<file path="config.mk">
export PLATFORM = ihp-sg13g2
export DESIGN_NAME = hvac_sequencer
export DESIGN_NICKNAME = d
export VERILOG_FILES = /design/src/rtl/hvac_sequencer.sv
export SDC_FILE = /design/constraint.sdc
export NUM_CORES = 1
export LEC_CHECK = 0
export BUFFER_PORTS_ARGS = -buffer_cell sg13g2_buf_2
export CAP_MARGIN = 20
export CELL_PAD_IN_SITES_DETAIL_PLACEMENT = 1
export CELL_PAD_IN_SITES_GLOBAL_PLACEMENT = 2
export CORE_MARGIN = 20
export CORE_UTILIZATION = 38
export DETAILED_ROUTE_END_ITERATION = 16
export PLACE_DENSITY = 0.88
export SLEW_MARGIN = 10
export SYNTH_ARGS = -nofsm -noshare
export SYNTH_HDL_FRONTEND = slang
export SYNTH_SLANG_ARGS = --single-unit
</file>
<file path="constraint.sdc">
create_clock -name clk -period 3.46 [get_ports clk]
set_input_delay 0.692 -clock clk [delete_from_list [all_inputs] [get_ports clk]]
set_output_delay 0.692 -clock clk [all_outputs]
set_load 0.01 [all_outputs]
</file>
<file path="src/rtl/hvac_sequencer.sv">
// hvac_sequencer
//   Sequences a single-stage heat/cool plant with fan pre-purge, a minimum
//   run time, fan post-purge and an equipment-off lockout.
//
// Ports
//   clk               : system clock, all state updates on the rising edge
//   reset             : asynchronous, active-high reset
//   user_temp_setting : 8-bit unsigned setpoint
//   indoor_temp       : 8-bit unsigned measured temperature
//   heating           : heat equipment enable
//   cooling           : cool equipment enable
//   fan_en            : air-handler fan enable
//   busy              : high whenever the sequencer is not IDLE
//   state             : current state (IDLE=0, PRE=1, HEAT=2, COOL=3, POST=4, LOCK=5)

module hvac_sequencer #(
  parameter int unsigned HYST     = 2,
  parameter int unsigned PRE_CYC  = 4,
  parameter int unsigned MIN_RUN  = 8,
  parameter int unsigned POST_CYC = 4,
  parameter int unsigned LOCK_CYC = 6
) (
  input  logic       clk,
  input  logic       reset,
  input  logic [7:0] user_temp_setting,
  input  logic [7:0] indoor_temp,
  output logic       heating,
  output logic       cooling,
  output logic       fan_en,
  output logic       busy,
  output logic [2:0] state
);

  localparam logic [2:0] ST_IDLE = 3'd0;
  localparam logic [2:0] ST_PRE  = 3'd1;
  localparam logic [2:0] ST_HEAT = 3'd2;
  localparam logic [2:0] ST_COOL = 3'd3;
  localparam logic [2:0] ST_POST = 3'd4;
  localparam logic [2:0] ST_LOCK = 3'd5;

  localparam logic MODE_HEAT = 1'b0;
  localparam logic MODE_COOL = 1'b1;

  // Counter reload values: each timed state lasts exactly N cycles because
  // the counter is loaded with N-1 on entry and the state exits at zero.
  localparam logic [7:0] PRE_LOAD  = 8'(PRE_CYC - 1);
  localparam logic [7:0] RUN_LOAD  = 8'(MIN_RUN - 1);
  localparam logic [7:0] POST_LOAD = 8'(POST_CYC - 1);
  localparam logic [7:0] LOCK_LOAD = 8'(LOCK_CYC - 1);

  localparam logic [8:0] HYST9 = 9'(HYST);

  logic [2:0] state_q;
  logic [7:0] count_q;
  logic       mode_q;

  logic [8:0] set9;
  logic [8:0] temp9;
  logic       heat_dmd;
  logic       cool_dmd;
  logic       mode_dmd;
  logic       heat_satisfied;
  logic       cool_satisfied;

  // Demand is evaluated one bit wider than the inputs so that adding the
  // deadband to a near-full-scale reading can never wrap around.
  assign set9     = {1'b0, user_temp_setting};
  assign temp9    = {1'b0, indoor_temp};
  assign heat_dmd = (temp9 + HYST9) < set9;
  assign cool_dmd = temp9 > (set9 + HYST9);

  // Demand for the mode latched on leaving IDLE; used to abort pre-purge.
  assign mode_dmd = (mode_q == MODE_COOL) ? cool_dmd : heat_dmd;

  // Run-state exit thresholds are the setpoint itself, not the deadband
  // edge, so a run always drives the room fully back to the setpoint.
  assign heat_satisfied = indoor_temp >= user_temp_setting;
  assign cool_satisfied = indoor_temp <= user_temp_setting;

  // Sequencer state, shared down-counter and latched heat/cool mode.
  // In HEAT/COOL the counter parks at zero once the minimum run time has
  // elapsed, so the run continues until the temperature exit is met.
  always_ff @(posedge clk or posedge reset) begin
    if (reset) begin
      state_q <= ST_IDLE;
      count_q <= 8'd0;
      mode_q  <= MODE_HEAT;
    end else begin
      case (state_q)
        ST_IDLE: begin
          if (heat_dmd) begin
            state_q <= ST_PRE;
            mode_q  <= MODE_HEAT;
            count_q <= PRE_LOAD;
          end else if (cool_dmd) begin
            state_q <= ST_PRE;
            mode_q  <= MODE_COOL;
            count_q <= PRE_LOAD;
          end
        end
        ST_PRE: begin
          if (!mode_dmd) begin
            state_q <= ST_IDLE;
            count_q <= 8'd0;
          end else if (count_q == 8'd0) begin
            state_q <= (mode_q == MODE_COOL) ? ST_COOL : ST_HEAT;
            count_q <= RUN_LOAD;
          end else begin
            count_q <= count_q - 8'd1;
          end
        end
        ST_HEAT: begin
          if (count_q != 8'd0) begin
            count_q <= count_q - 8'd1;
          end else if (heat_satisfied) begin
            state_q <= ST_POST;
            count_q <= POST_LOAD;
          end
        end
        ST_COOL: begin
          if (count_q != 8'd0) begin
            count_q <= count_q - 8'd1;
          end else if (cool_satisfied) begin
            state_q <= ST_POST;
            count_q <= POST_LOAD;
          end
        end
        ST_POST: begin
          if (count_q == 8'd0) begin
            state_q <= ST_LOCK;
            count_q <= LOCK_LOAD;
          end else begin
            count_q <= count_q - 8'd1;
          end
        end
        ST_LOCK: begin
          if (count_q == 8'd0) begin
            state_q <= ST_IDLE;
          end else begin
            count_q <= count_q - 8'd1;
          end
        end
        default: begin
          state_q <= ST_IDLE;
          count_q <= 8'd0;
        end
      endcase
    end
  end

  // Moore output decode; because reset clears state_q asynchronously the
  // enables drop the moment reset rises, without waiting for a clock.
  assign heating = (state_q == ST_HEAT);
  assign cooling = (state_q == ST_COOL);
  assign fan_en  = (state_q == ST_PRE) || (state_q == ST_HEAT) ||
                   (state_q == ST_COOL) || (state_q == ST_POST);
  assign busy    = (state_q != ST_IDLE);
  assign state   = state_q;

endmodule

</file>
; Word level (Yosys, flattened, before mapping)
; Index checks and enable logic that the tools add are counted.
[word_totals]
ff_bits = 12
latchBits = 0
ramBits = 0
rom_bits = 0
in_bits = 18
out_inout_bits = 7
wordCells = 63
n_memories = 0
[op_classes]
add_sub_neg = 3
multipliers = 0
n_div = 0
magnitude_cmp = 4
eq_ne = 16
shifts = 0
muxes = 26
n_bitwise = 0
reduce_logical = 11
[ops]
columns = operator, n
row1 = 2-to-1 mux 8 bit, 10
row2 = case mux 8 bit (6 select lines), 1
row3 = 2-to-1 mux 3 bit, 10
row4 = "adder 8 x 2 -> 9 bit, second input constant", 2
row5 = case mux 3 bit (6 select lines), 1
row6 = "!= test 2 bit, second input constant", 5
row7 = > comparator 8 x 9 -> 1 bit, 1
row8 = less-than comparator 9 x 8 -> 1 bit, 1
row9 = >= comparator 8 bit, 1
row10 = less-or-equal comparator 8 bit, 1
row11 = zero test 8 bit, 1
row12 = AND reduction 8 bit, 1
row13 = nonzero test 8 bit, 1
row14 = "subtractor 8 x 1 -> 8 bit, second input constant", 1
row15 = "equality test 3 x 2 -> 1 bit, second input constant", 2
row16 = "equality test 3 bit, second input constant", 2
row17 = "!= test 3 x 1 -> 1 bit, second input constant", 2
row18 = "!= test 3 bit, second input constant", 2
row19 = 2-to-1 mux 1 bit, 4
row20 = "!= test 2 x 1 -> 1 bit, second input constant", 2
row21 = AND reduction 4 bit, 1
row22 = "equality test 3 x 1 -> 1 bit, second input constant", 1
row23 = zero test 3 bit, 1
row24 = logical OR 1 bit, 3
row25 = 3 further kinds, 3

; Depth between registers and ports, before layout
; Gate-level depths: netlist of the first run.
[depth]
depth_word = 5
depth_mapped = 11
ltp_nobuf = 9

; Least setup slack after synthesis of the first run
; No wires, ideal clock.
[synth_timing]
path_kind = input-to-reg
startpoint = input user_temp_setting[3]
endpoint = register state_q[0], in the netlist state[0]
setup_time_ns = 0.122
arrival_time_ns = 2.044
required_ns = 3.338
slack_ns = 1.294
cell_stages = 11
n_path_buf = 2
cell_sequence = buf_8 > a21o_1 > mux2_1 > nor4_2 > a221oi_1 > or4_1 > a221oi_1 > buf_4 > nor2_2 > a21oi_1 > mux2_1
[synth_between]
elab_chain_cells = 5
elab_cells_between_ends = 14
cone_classes = add/sub: 1 / order compare: 4 / eq/ne: 4 / mux: 4 / reduce/logical: 1
[synth_lines]
columns = element, line
row1 = start: declaration, 25  ; input logic [7:0] user_temp_setting,
row2 = adder 8 x 2 -> 9 bit, 70  ; assign cool_dmd = temp9 > (set9 + HYST9);
row3 = > comparator 8 x 9 -> 1 bit, 70
row4 = 2-to-1 mux 1 bit, 73  ; assign mode_dmd = (mode_q == MODE_COOL) ? cool_dmd : heat_dmd;
row5 = != test 3 bit (no source line) / 2-to-1 mux 3 bit (equally long branches), n/a
row6 = AND reduction 8 bit (no source line) / case mux 3 bit (6 select lines) (equally long branches), n/a
row7 = end signal: assignment, 106  ; state_q <= (mode_q == MODE_COOL) ? ST_COOL : ST_HEAT;
row8 = end: declaration, 53  ; logic [2:0] state_q;
; Parallel ways exist; a longest one is shown, timed or not.
; A chain may end at the register's enable or synchronous reset.

; Final worst setup path of the first run
[layout_timing]
startpoint = input indoor_temp[3]
endpoint = register state_q[0], in the netlist state[0]
[layout_between]
elab_chain_cells = 5
elab_cells_between_ends = 14
cone_classes = add/sub: 1 / order compare: 4 / eq/ne: 4 / mux: 4 / reduce/logical: 1
[layout_lines]
columns = element, line
row1 = start: declaration, 26  ; input logic [7:0] indoor_temp,
row2 = adder 8 x 2 -> 9 bit, 69  ; assign heat_dmd = (temp9 + HYST9) < set9;
row3 = less-than comparator 9 x 8 -> 1 bit, 69
row4 = 2-to-1 mux 1 bit, 73
row5 = != test 3 bit (no source line) / 2-to-1 mux 3 bit (equally long branches), n/a
row6 = AND reduction 8 bit (no source line) / case mux 3 bit (6 select lines) (equally long branches), n/a
; Parallel ways exist; a longest one is shown, timed or not.

==> run metrics, run 1 <==
Worst Setup Path Type input pin to flop; crit-path cells buf_2 -> buf_1 -> and4_1 -> and2_1 -> nor4_2 -> a221oi_1 -> or4_1 -> a221oi_1 -> nor2_2 -> a21oi_1 -> mux2_1; setup_tns 0 ns; post-synthesis xor/xnor area fraction 0.02790; number of global-route vias before repair 1706; post_cts resized 0; Final min period 2.630 ns; largest net degree at the start of global routing 9; post-synthesis sequential area ratio 0.2260; Netlist cell types 31; Total Power 0.0007474 W; post-synthesis compound-gate area fraction 0.2614; nets about 260; flop-to-flop setup slack 1.66 ns; syn avg cell area 12.16 µm²; Area contributors post-synth dfrbpq_1 23%, a21oi_1 8.0%, o21ai_1 7.7%; layout cell share with drive strength beyond 1 0.1240; combinational family with the most area after synthesis simple AND/OR/NAND/NOR gates; Int Pwr 0.0004547 W; grt ovf 0; H-tree depth 1; Top Ports 25; Worst slew margin 0.7745; multiplexer area fraction after synthesis 0.02092; synth warn 1; Multi-input gate area 1733 µm²; FF-to-FF Start state[0]; cell mode on critical path a221oi_1; Worst Setup EP state[0]; min-delay src count_q[3]; post-synthesis net count 232; worst slew pin tran 0.5654 ns; PortBufs 24; Starting Density 0.3970; mapped cell area 2602 µm²; total CTS buffers 3; Post-Place Cells 239; Clock Tree Root buf_4; Clock transition at path regs 0.05 ns; CP max stage delay between 0.4 and 0.5 ns; Worst Reg2Reg Path Length in Cells 6; Worst Hold Class flop to flop; RSZ-0062 raised after global routing no; wire per inst 23.28 µm; max-cap viol count 0; Pins Over Slew Limit 0; Clock power frac 0.082; Worst Skew 0.001987 ns; CTS Sinks 12; Die X 122.7 µm; P per Cell Area approximately 270 nW/µm²; Max Fanout on Critical Path 8; drc violations 0; sw power between 0.0002 and 0.0003 W; Setup Fix Bufs, Post-CTS 0; drt pass-1 iters 4; synthesized instance count 214; pre-CTS setup slack 0.6639 ns; DP HPWL 4.618 mm; TritonCTS clock tree built; final hold violations 0; PnR worst setup slack 0.8303 ns; storage element area between 500 and 600 µm²; worst r2r dst state[0]; crit path DAT 2.69 ns; outcome completed; Startpoint Class input pin; Gate power share 0.505; Die Ht about 120 µm; sequential fraction of design power 0.414; switch share 0.3914; Total GRT Usage 0.05169; fmax 380.3 MHz; post-route ant nets 0; first-pass GRT wire length 9.460 mm; CP required about 3.5 ns; Tapcells 0; Synth top area share 0.2260; WL final 5.634 mm; hold buffers post-CTS 0; FP Rows 21; DRC violation total after the first TritonRoute iteration 53; Leakage 219.7 nW; area leader, netlist dfrbpq_1; Worst Setup End Kind flop; Crit. Startpoint indoor_temp[3]; core area ~6600 µm²; Final setup viols 0; vias 1529; routability cong. slightly above 0.5; Min-Delay Path Depth 2; CTS max path bufs 2; fillcell total 532; Vias per Instance 6.318; Worst-Skew Late Latency 0.17 ns; Diodes inserted 0; synthesized flop and latch total 12; Synth-to-Final Area Change 5.997%; CP max-delay cell a221oi_1; Max VDD drop 1.678 mV; Final period util 0.7600; max-fanout violation count 0; simple-gate share of the synthesized area 0.3557; area of the die 15070 µm²; fin cells 242; initial antenna violation count 0
[worst min path at each step]
stage	end	slack, ns
floorplan	count_q[7]	0.28
global placement	count_q[3]	0.29
detailed placement	count_q[7]	0.30
CTS	count_q[7]	0.31
global route	count_q[7]	0.32
finish	count_q[3]	0.31
[synth_stat cells, drive strengths merged]
| cell | count |
|---|---|
| a21oi | 23 |
| or2 | 3 |
| and4 | 3 |
| mux2 | 3 |
| nand4 | 3 |
| buf | 9 |
| inv | 19 |
| o21ai | 22 |
| xor2 | 2 |
| a221oi | 9 |
| or3 | 2 |
| xnor2 | 3 |
| nand3 | 11 |
| a22oi | 6 |
| or4 | 1 |
| nor4 | 4 |
| nor3 | 7 |
| nand2b | 10 |
| nand3b | 2 |
| a21o | 6 |
| and2 | 8 |
| and3 | 1 |
| dfrbpq | 12 |
| nand2 | 16 |
| nor2b | 15 |
| nor2 | 14 |
[cells in the final DEF, fill, tap and decap left out, types with 6 or more instances in the layout]
master and count:
nor2_1 13, buf_2 24, o21ai_1 22, dfrbpq_1 12, inv_1 19, nor3_1 7, a22oi_1 6, nand3_1 11
a21o_1 6, nand2b_1 9, a221oi_1 9, nand2_1 16, buf_1 10, nor2b_1 15, and2_1 8, a21oi_1 23
[routing by layer]
metal	up-vias	GRT usage	wire length [µm]
Metal4	0	0	0
Metal5	-	0	0
Metal3	0	0.09829	2993
Metal1	824	-	-
Metal2	705	0.1091	2640
[sequential cells by signal, summed over array words and instances (netlist names)]
name and count:
state 3, mode_q 1, count_q 8
[stage by stage]
stage / utilization / hold slack [ns] / cell area, µm²
6_report: 0.4208 / 0.3060 / 2758
5_1_grt: 0.4208 / 0.3242 / 2758
4_1_cts: 0.4208 / 0.3087 / 2758
3_5_place_dp: 0.4142 / 0.2954 / 2714
3_3_place_gp: 0.4142 / 0.2935 / 2714
2_1_floorplan: - / 0.2752 / 2602
[worst max-delay path, delay by kind of cell]
family | cells | cell delay (ns)
AND/OR/NAND/NOR | 5 | 0.91
AO/OA/AOI/OAI | 3 | 0.72
buffers and inverters | 2 | 0.19
multiplexers | 1 | 0.17
[layout make-up]
type / instances / share of cell area
multi-input cells: 174 / 0.6283
inverters: 19 / 0.03750
repair buffers: 34 / 0.1053
flip-flops and latches: 12 / 0.2132
clock buffers: 3 / 0.01579
[power groups by stage]
stage	Combinational, W	Clock, W	Sequential, W
final	0.000377	0.0000612	0.000309
after global routing	0.000423	0.0000672	0.000314
after CTS	0.000378	0.0000624	0.000309
after detailed placement	0.000375	0	0.000310
after global placement	0.000375	0	0.000311
after floorplan	0.000289	0	0.000299
[cells by family (layout without fill, tap and decap cells)]
group / after synthesis / in the layout
AND/OR/NAND/NOR: 100 / 100
multiplexers: 3 / 3
flip-flops: 12 / 12
buffers and inverters: 28 / 56
AO/OA/AOI/OAI: 66 / 66
XOR/XNOR: 5 / 5
Note: power is estimated with default switching activity, not from simulation.
==> run 2: changes to the inputs <==
CORE_UTILIZATION = 35   (was 38)
PLACE_DENSITY = 0.82   (was 0.88)
clock period = 2.6 ns   (was 3.46 ns; I/O delays follow)
==> run metrics, run 2 (synthesis gave the netlist of run 1 again) <==
critical path's top delay family compound AO/OA/AOI/OAI gates (was simple AND/OR/NAND/NOR gates); Worst Setup EP count_q[4] (was state[0]); DR WL Metal3 2.991 mm (was 2.993 mm); crit-path cells buf_2 -> buf_1 -> nand3_1 -> xnor2_1 -> a221oi_1 -> o21ai_1 -> o21ai_1 -> a22oi_1 -> o21ai_1 -> buf_1 -> nand4_1 -> nand3_1 (was buf_2 -> buf_1 -> and4_1 -> and2_1 -> nor4_2 -> a221oi_1 -> or4_1 -> a221oi_1 -> nor2_2 -> a21oi_1 -> mux2_1); max-cap viol count 0 (unchanged); sequential fraction of design power 0.406 (was 0.414); Startpoint Class input pin (unchanged); P per Cell Area 362.1 nW/µm² (was 271.0 nW/µm²); FF-to-FF Start count_q[0] (was state[0]); DRC violation total after the first TritonRoute iteration 59 (was 53); Tapcells 0 (unchanged); Final setup viols 0 (unchanged); Final min period 2.279 ns; RSZ-0062 raised after global routing no (unchanged); CTS Sinks 12 (unchanged); fmax 438.8 MHz; Setup Fix Bufs, Post-CTS 0 (unchanged); max-fanout violation count 0 (unchanged); commonest non-fill, non-tap cells in the layout 24 x buf_2, 23 x a21oi_1, 22 x o21ai_1 (unchanged); hold buffers post-CTS 0 (unchanged); Metal4 WL post-DR 13 µm (was 0 µm); drt pass-1 iters 4 (unchanged); Worst Setup Path Type input pin to flop (unchanged); Metal2 wire length 2.916 mm (was 2.640 mm); nets 264 (was 262); Worst-Skew Late Latency 0.17 ns (about the same); crit path DAT 2.33 ns (was 2.69 ns); outcome completed (unchanged); CTS max path bufs 2 (unchanged); commonest non-fill, non-tap cell in the layout buf_2 (unchanged); final hold violations 0 (unchanged); CP max-delay cell o21ai_1 (was a221oi_1); switch share 0.3930 (was 0.3914); WL final 5.922 mm (was 5.634 mm); total CTS buffers 3 (unchanged); Crit. Startpoint user_temp_setting[1] (was indoor_temp[3]); post-route ant nets 0 (unchanged); core area 7145 µm² (was 6554 µm²); Final period util 0.8765; Die X 126.2 µm (was 122.7 µm); Top Ports 25 (unchanged); Worst slew margin 0.8914 (was 0.7745); fin util 0.3880 (was 0.4208); Max Fanout on Critical Path 8 (unchanged); flop-to-flop setup slack 0.96 ns (was 1.66 ns); TritonCTS clock tree built (unchanged); setup_tns 0 ns (unchanged); Diodes inserted 0 (unchanged); max reg flops 8 (unchanged); Vias per Instance 6.451 (was 6.318); number of global-route vias before repair 1729 (was 1706); Die Ht 126.2 µm (was 122.7 µm); Gate power share 0.514 (was 0.505); wire per inst 24.27 µm (was 23.28 µm); Worst Reg2Reg Path Length in Cells 9 (was 6); Most flops, register count_q (unchanged); CP max stage delay 0.26 ns (was 0.48 ns); worst slew pin tran 0.2724 ns (was 0.5654 ns); drc violations 0 (unchanged); first-pass GRT wire length 9.770 mm (was 9.460 mm); grt ovf 0 (unchanged); cell mode on critical path o21ai_1 (was a221oi_1); Synth-to-Final Area Change 6.555% (was 5.997%); Clock Tree Root buf_4 (unchanged); Int Pwr 0.0006092 W (was 0.0004547 W); Crit path buffers/inverters 3 (was 2); DP HPWL 4.816 mm (was 4.618 mm); Clock power frac 0.080 (was 0.082); Clock transition at path regs 0.04 ns (was 0.05 ns); area of the die 15930 µm² (was 15070 µm²); routability cong. 0.4955 (was 0.5049); Worst Hold Class flop to flop (unchanged); Leakage 256.7 nW (was 219.7 nW); CP Depth 12 (was 11); vias 1574 (was 1529); Pins Over Slew Limit 0 (unchanged); largest net degree at the start of global routing 9 (unchanged); post_cts resized 0 (unchanged); worst r2r dst count_q[1] (was state[0]); Max VDD drop 2.119 mV (was 1.678 mV); initial antenna violation count 0 (unchanged); Starting Density 0.3641 (was 0.3970); sw power 0.0003946 W (was 0.0002925 W); PortBufs 24 (unchanged); Worst Setup End Kind flop (unchanged); CP required 2.65 ns (was 3.52 ns); H-tree depth 1 (unchanged); Total GRT Usage 0.05263 (was 0.05169); Worst Skew 0.0006448 ns (was 0.001987 ns); FP Rows 22 (was 21); layout cell share with drive strength beyond 1 0.1230 (was 0.1240)
[run 2: cell count changes in the layout (fill, tap and decap cells not counted)]
cell and delta:
buf_1 +2
[run 2: stage by stage]
step | power (W) | instances | hold slack [ns] | setup slack, ns | cell area, µm²
after floorplan | 0.0007826 | 214 | 0.2752 | 0.6060 | 2602
after global routing | 0.001081 | 244 | 0.3133 | 0.09896 | 2772
after global placement | 0.0009201 | 241 | 0.2879 | 0.2633 | 2729
after detailed placement | 0.0009223 | 241 | 0.2908 | 0.1979 | 2729
final | 0.001004 | 244 | 0.3016 | 0.3210 | 2772
after CTS | 0.001014 | 244 | 0.3038 | 0.3078 | 2772
[run 2: layer usage]
| metal | vias up | track usage | share of wire |
|---|---|---|---|
| Metal2 | 737 | 0.1190 | 0.49 |
| Metal1 | 833 | - | - |
| Metal5 | - | 0 | 0 |
| Metal3 | 4 | 0.09430 | 0.51 |
| Metal4 | 0 | 0 | 0.0022 |
[run 2: cell type report]
cell class,instances,area [µm²]
Sequential cell,12,587.9
Fill cell,572,4373
Multi-Input combinational cell,174,1733
Timing Repair Buffer,36,304.8
Inverter,19,103.4
Clock buffer,3,43.55
[run 2: worst min-delay path by stage]
stage	startpoint	end	cells after the start
after floorplan	count_q[7]	count_q[7]	1
after global placement	count_q[3]	count_q[3]	2
after detailed placement	count_q[3]	count_q[3]	2
after CTS	count_q[3]	count_q[3]	2
after global routing	count_q[7]	count_q[7]	1
final	count_q[3]	count_q[3]	2
[run 2: worst register-to-register path, stage delays in order (launching register included)]
cell	delay, ns
dfrbpq_1	0.22
nor4_1	0.28
nand2b_1	0.18
nor3_1	0.20
inv_1	0.08
nor2_1	0.16
o21ai_1	0.13
nand2b_2	0.08
a21o_1	0.09
a221oi_1	0.08
[run 2: power groups by stage]
stage	logic, W	clock network, W	registers (W)
5_1_grt	0.000576	0.0000877	0.000417
2_1_floorplan	0.000384	0	0.000398
6_report	0.000516	0.0000807	0.000408
3_5_place_dp	0.000510	0	0.000412
4_1_cts	0.000522	0.0000818	0.000410
3_3_place_gp	0.000512	0	0.000408
==> run 3: changes to the inputs <==
clock period = 2.3 ns   (was 2.6 ns; I/O delays follow)
==> run metrics, run 3 (synthesis gave the netlist of run 1 again) <==
Int Pwr 0.0006912 W (was 0.0006092 W); worst r2r dst state[0] (was count_q[1]); Setup Fix Bufs, Post-CTS 0 (unchanged); Worst slew margin 0.8903 (was 0.8914); Gate power share 0.509 (was 0.514); Max Fanout on Critical Path 6 (was 8); max-cap viol count 0 (unchanged); Pins Over Slew Limit 0 (unchanged); sw power 0.0004405 W (was 0.0003946 W); Final period util 0.8846; Clock Tree Root buf_4 (unchanged); Starting Density 0.3641 (unchanged); Worst Hold Class flop to flop (unchanged); Total GRT Usage 0.05083 (was 0.05263); crit path DAT 2.09 ns (was 2.33 ns); fin util 0.3900 (was 0.3880); Worst Skew 0.002895 ns (was 0.0006448 ns); setup_tns 0 ns (unchanged); FF-to-FF Start count_q[0] (unchanged); Leakage 255.1 nW (was 256.7 nW); crit-path cells buf_2 -> buf_1 -> and4_1 -> nand3_1 -> o21ai_1 -> a221oi_1 -> o21ai_1 -> a22oi_1 -> o21ai_1 -> buf_1 -> nand4_1 -> nand3_1 (was buf_2 -> buf_1 -> nand3_1 -> xnor2_1 -> a221oi_1 -> o21ai_1 -> o21ai_1 -> a22oi_1 -> o21ai_1 -> buf_1 -> nand4_1 -> nand3_1); Worst Setup End Kind flop (unchanged); Startpoint Class input pin (unchanged); CP required 2.35 ns (was 2.65 ns); drc violations 0 (unchanged); largest net degree at the start of global routing 9 (unchanged); Clock power frac 0.080 (about the same); outcome completed (unchanged); post-route ant nets 0 (unchanged); DRC violation total after the first TritonRoute iteration 62 (was 59); max reg flops 8 (unchanged); nets 265 (was 264); DP HPWL 4.638 mm (was 4.816 mm); core area 7145 µm² (unchanged); first-pass GRT wire length 9.547 mm (was 9.770 mm); switch share 0.3891 (was 0.3930); number of global-route vias before repair 1698 (was 1729); H-tree depth 1 (unchanged); Tapcells 0 (unchanged); sequential fraction of design power 0.411 (was 0.406); drt pass-1 iters 4 (unchanged); cell mode on critical path o21ai_1 (unchanged); Diodes inserted 0 (unchanged); CP max-delay cell and4_1 (was o21ai_1); routability cong. 0.4957 (was 0.4955); Worst Reg2Reg Path Length in Cells 8 (was 9); P per Cell Area 406.2 nW/µm² (was 362.1 nW/µm²); max-fanout violation count 0 (unchanged); Top Ports 25 (unchanged); RSZ-0062 raised after global routing no (unchanged); Worst-Skew Late Latency 0.17 ns (about the same); Final min period 2.034 ns; post_cts resized 0 (unchanged); Synth-to-Final Area Change 7.113% (was 6.555%); WL final 5.580 mm (was 5.922 mm); PortBufs 24 (unchanged); Total Power 0.001132 W (was 0.001004 W); CTS max path bufs 2 (unchanged); initial antenna violation count 0 (unchanged); final hold violations 0 (unchanged); hold buffers post-CTS 0 (unchanged); flop-to-flop setup slack 0.63 ns (was 0.96 ns); Die X 126.2 µm (unchanged); layout cell share with drive strength beyond 1 0.1265 (was 0.1230); FP Rows 22 (unchanged); Final setup viols 0 (unchanged); grt ovf 0 (unchanged); Worst Setup EP count_q[4] (unchanged); worst slew pin tran 0.2749 ns (was 0.2724 ns); fmax around 490 MHz; Max VDD drop 2.429 mV (was 2.119 mV); vias 1520 (was 1574); Worst Setup Path Type input pin to flop (unchanged); commonest non-fill, non-tap cell in the layout buf_2 (unchanged); CP max stage delay 0.21 ns (was 0.26 ns); Crit. Startpoint user_temp_setting[4] (was user_temp_setting[1]); total CTS buffers 3 (unchanged); Die Ht 126.2 µm (unchanged); area of the die 15930 µm² (unchanged); CTS Sinks 12 (unchanged); TritonCTS clock tree built (unchanged); Vias per Instance 6.204 (was 6.451); commonest non-fill, non-tap cells in the layout 24 x buf_2, 23 x a21oi_1, 22 x o21ai_1 (unchanged); Clock transition at path regs 0.04 ns (about the same); Most flops, register count_q (unchanged); wire per inst 22.78 µm (was 24.27 µm); fillcell total 576 (was 572)
run 3: cell count changes in the layout (fill, tap and decap cells not counted), sizes merged:
cell	previous run	this run
buf	39	40
run 3: final cells by class:
type | instances | area [µm²] | share of cell area
Timing Repair Buffer | 37 | 319.3 | 0.1146
Clock buffer | 3 | 43.55 | 0.01562
Sequential cell | 12 | 587.9 | 0.2109
Inverter | 19 | 103.4 | 0.03711
Multi-Input combinational cell | 174 | 1733 | 0.6217
run 3: how the worst min path moves through the flow:
stage / startpoint / endpoint / slack (ns) / cells past startpoint
3_3_place_gp: count_q[7] / count_q[7] / 0.29 / 1
5_1_grt: count_q[7] / count_q[7] / 0.32 / 1
3_5_place_dp: count_q[3] / count_q[3] / 0.29 / 2
2_1_floorplan: count_q[7] / count_q[7] / 0.28 / 1
4_1_cts: count_q[3] / count_q[3] / 0.31 / 2
6_report: count_q[7] / count_q[7] / 0.30 / 1
run 3: per-layer routing:
metal / share of wire / GRT usage / routed length (µm)
Metal5: 0 / 0 / 0
Metal2: 0.50 / 0.1169 / 2771
Metal3: 0.50 / 0.08958 / 2798
Metal4: 0.0016 / 0 / 9
run 3: power by group through the flow:
stage                     registers, W  logic, W  clock network [W]
after floorplan               0.000450  0.000434                  0
after global placement        0.000470  0.000575                  0
after detailed placement      0.000470  0.000574                  0
after CTS                     0.000466  0.000581          0.0000942
after global routing          0.000472  0.000657          0.0000990
final                         0.000465  0.000576          0.0000910
run 3: stage by stage:
stage                     hold WS [ns]  std cells  worst slack (ns)  instance area, µm²
final                           0.3005        245            0.2655                2787
after global routing            0.3160        245           0.07240                2787
after CTS                       0.3065        245            0.2782                2787
after detailed placement        0.2924        242            0.1142                2743
after global placement          0.2906        242           0.08566                2743
after floorplan                 0.2752        214            0.3660                2602
run 3: critical path, delay by kind of cell:
family | cells | cell delay, ns
AOI/OAI and AO/OA | 5 | 0.70
buffers and inverters | 3 | 0.39
and+or+nand+nor | 4 | 0.54
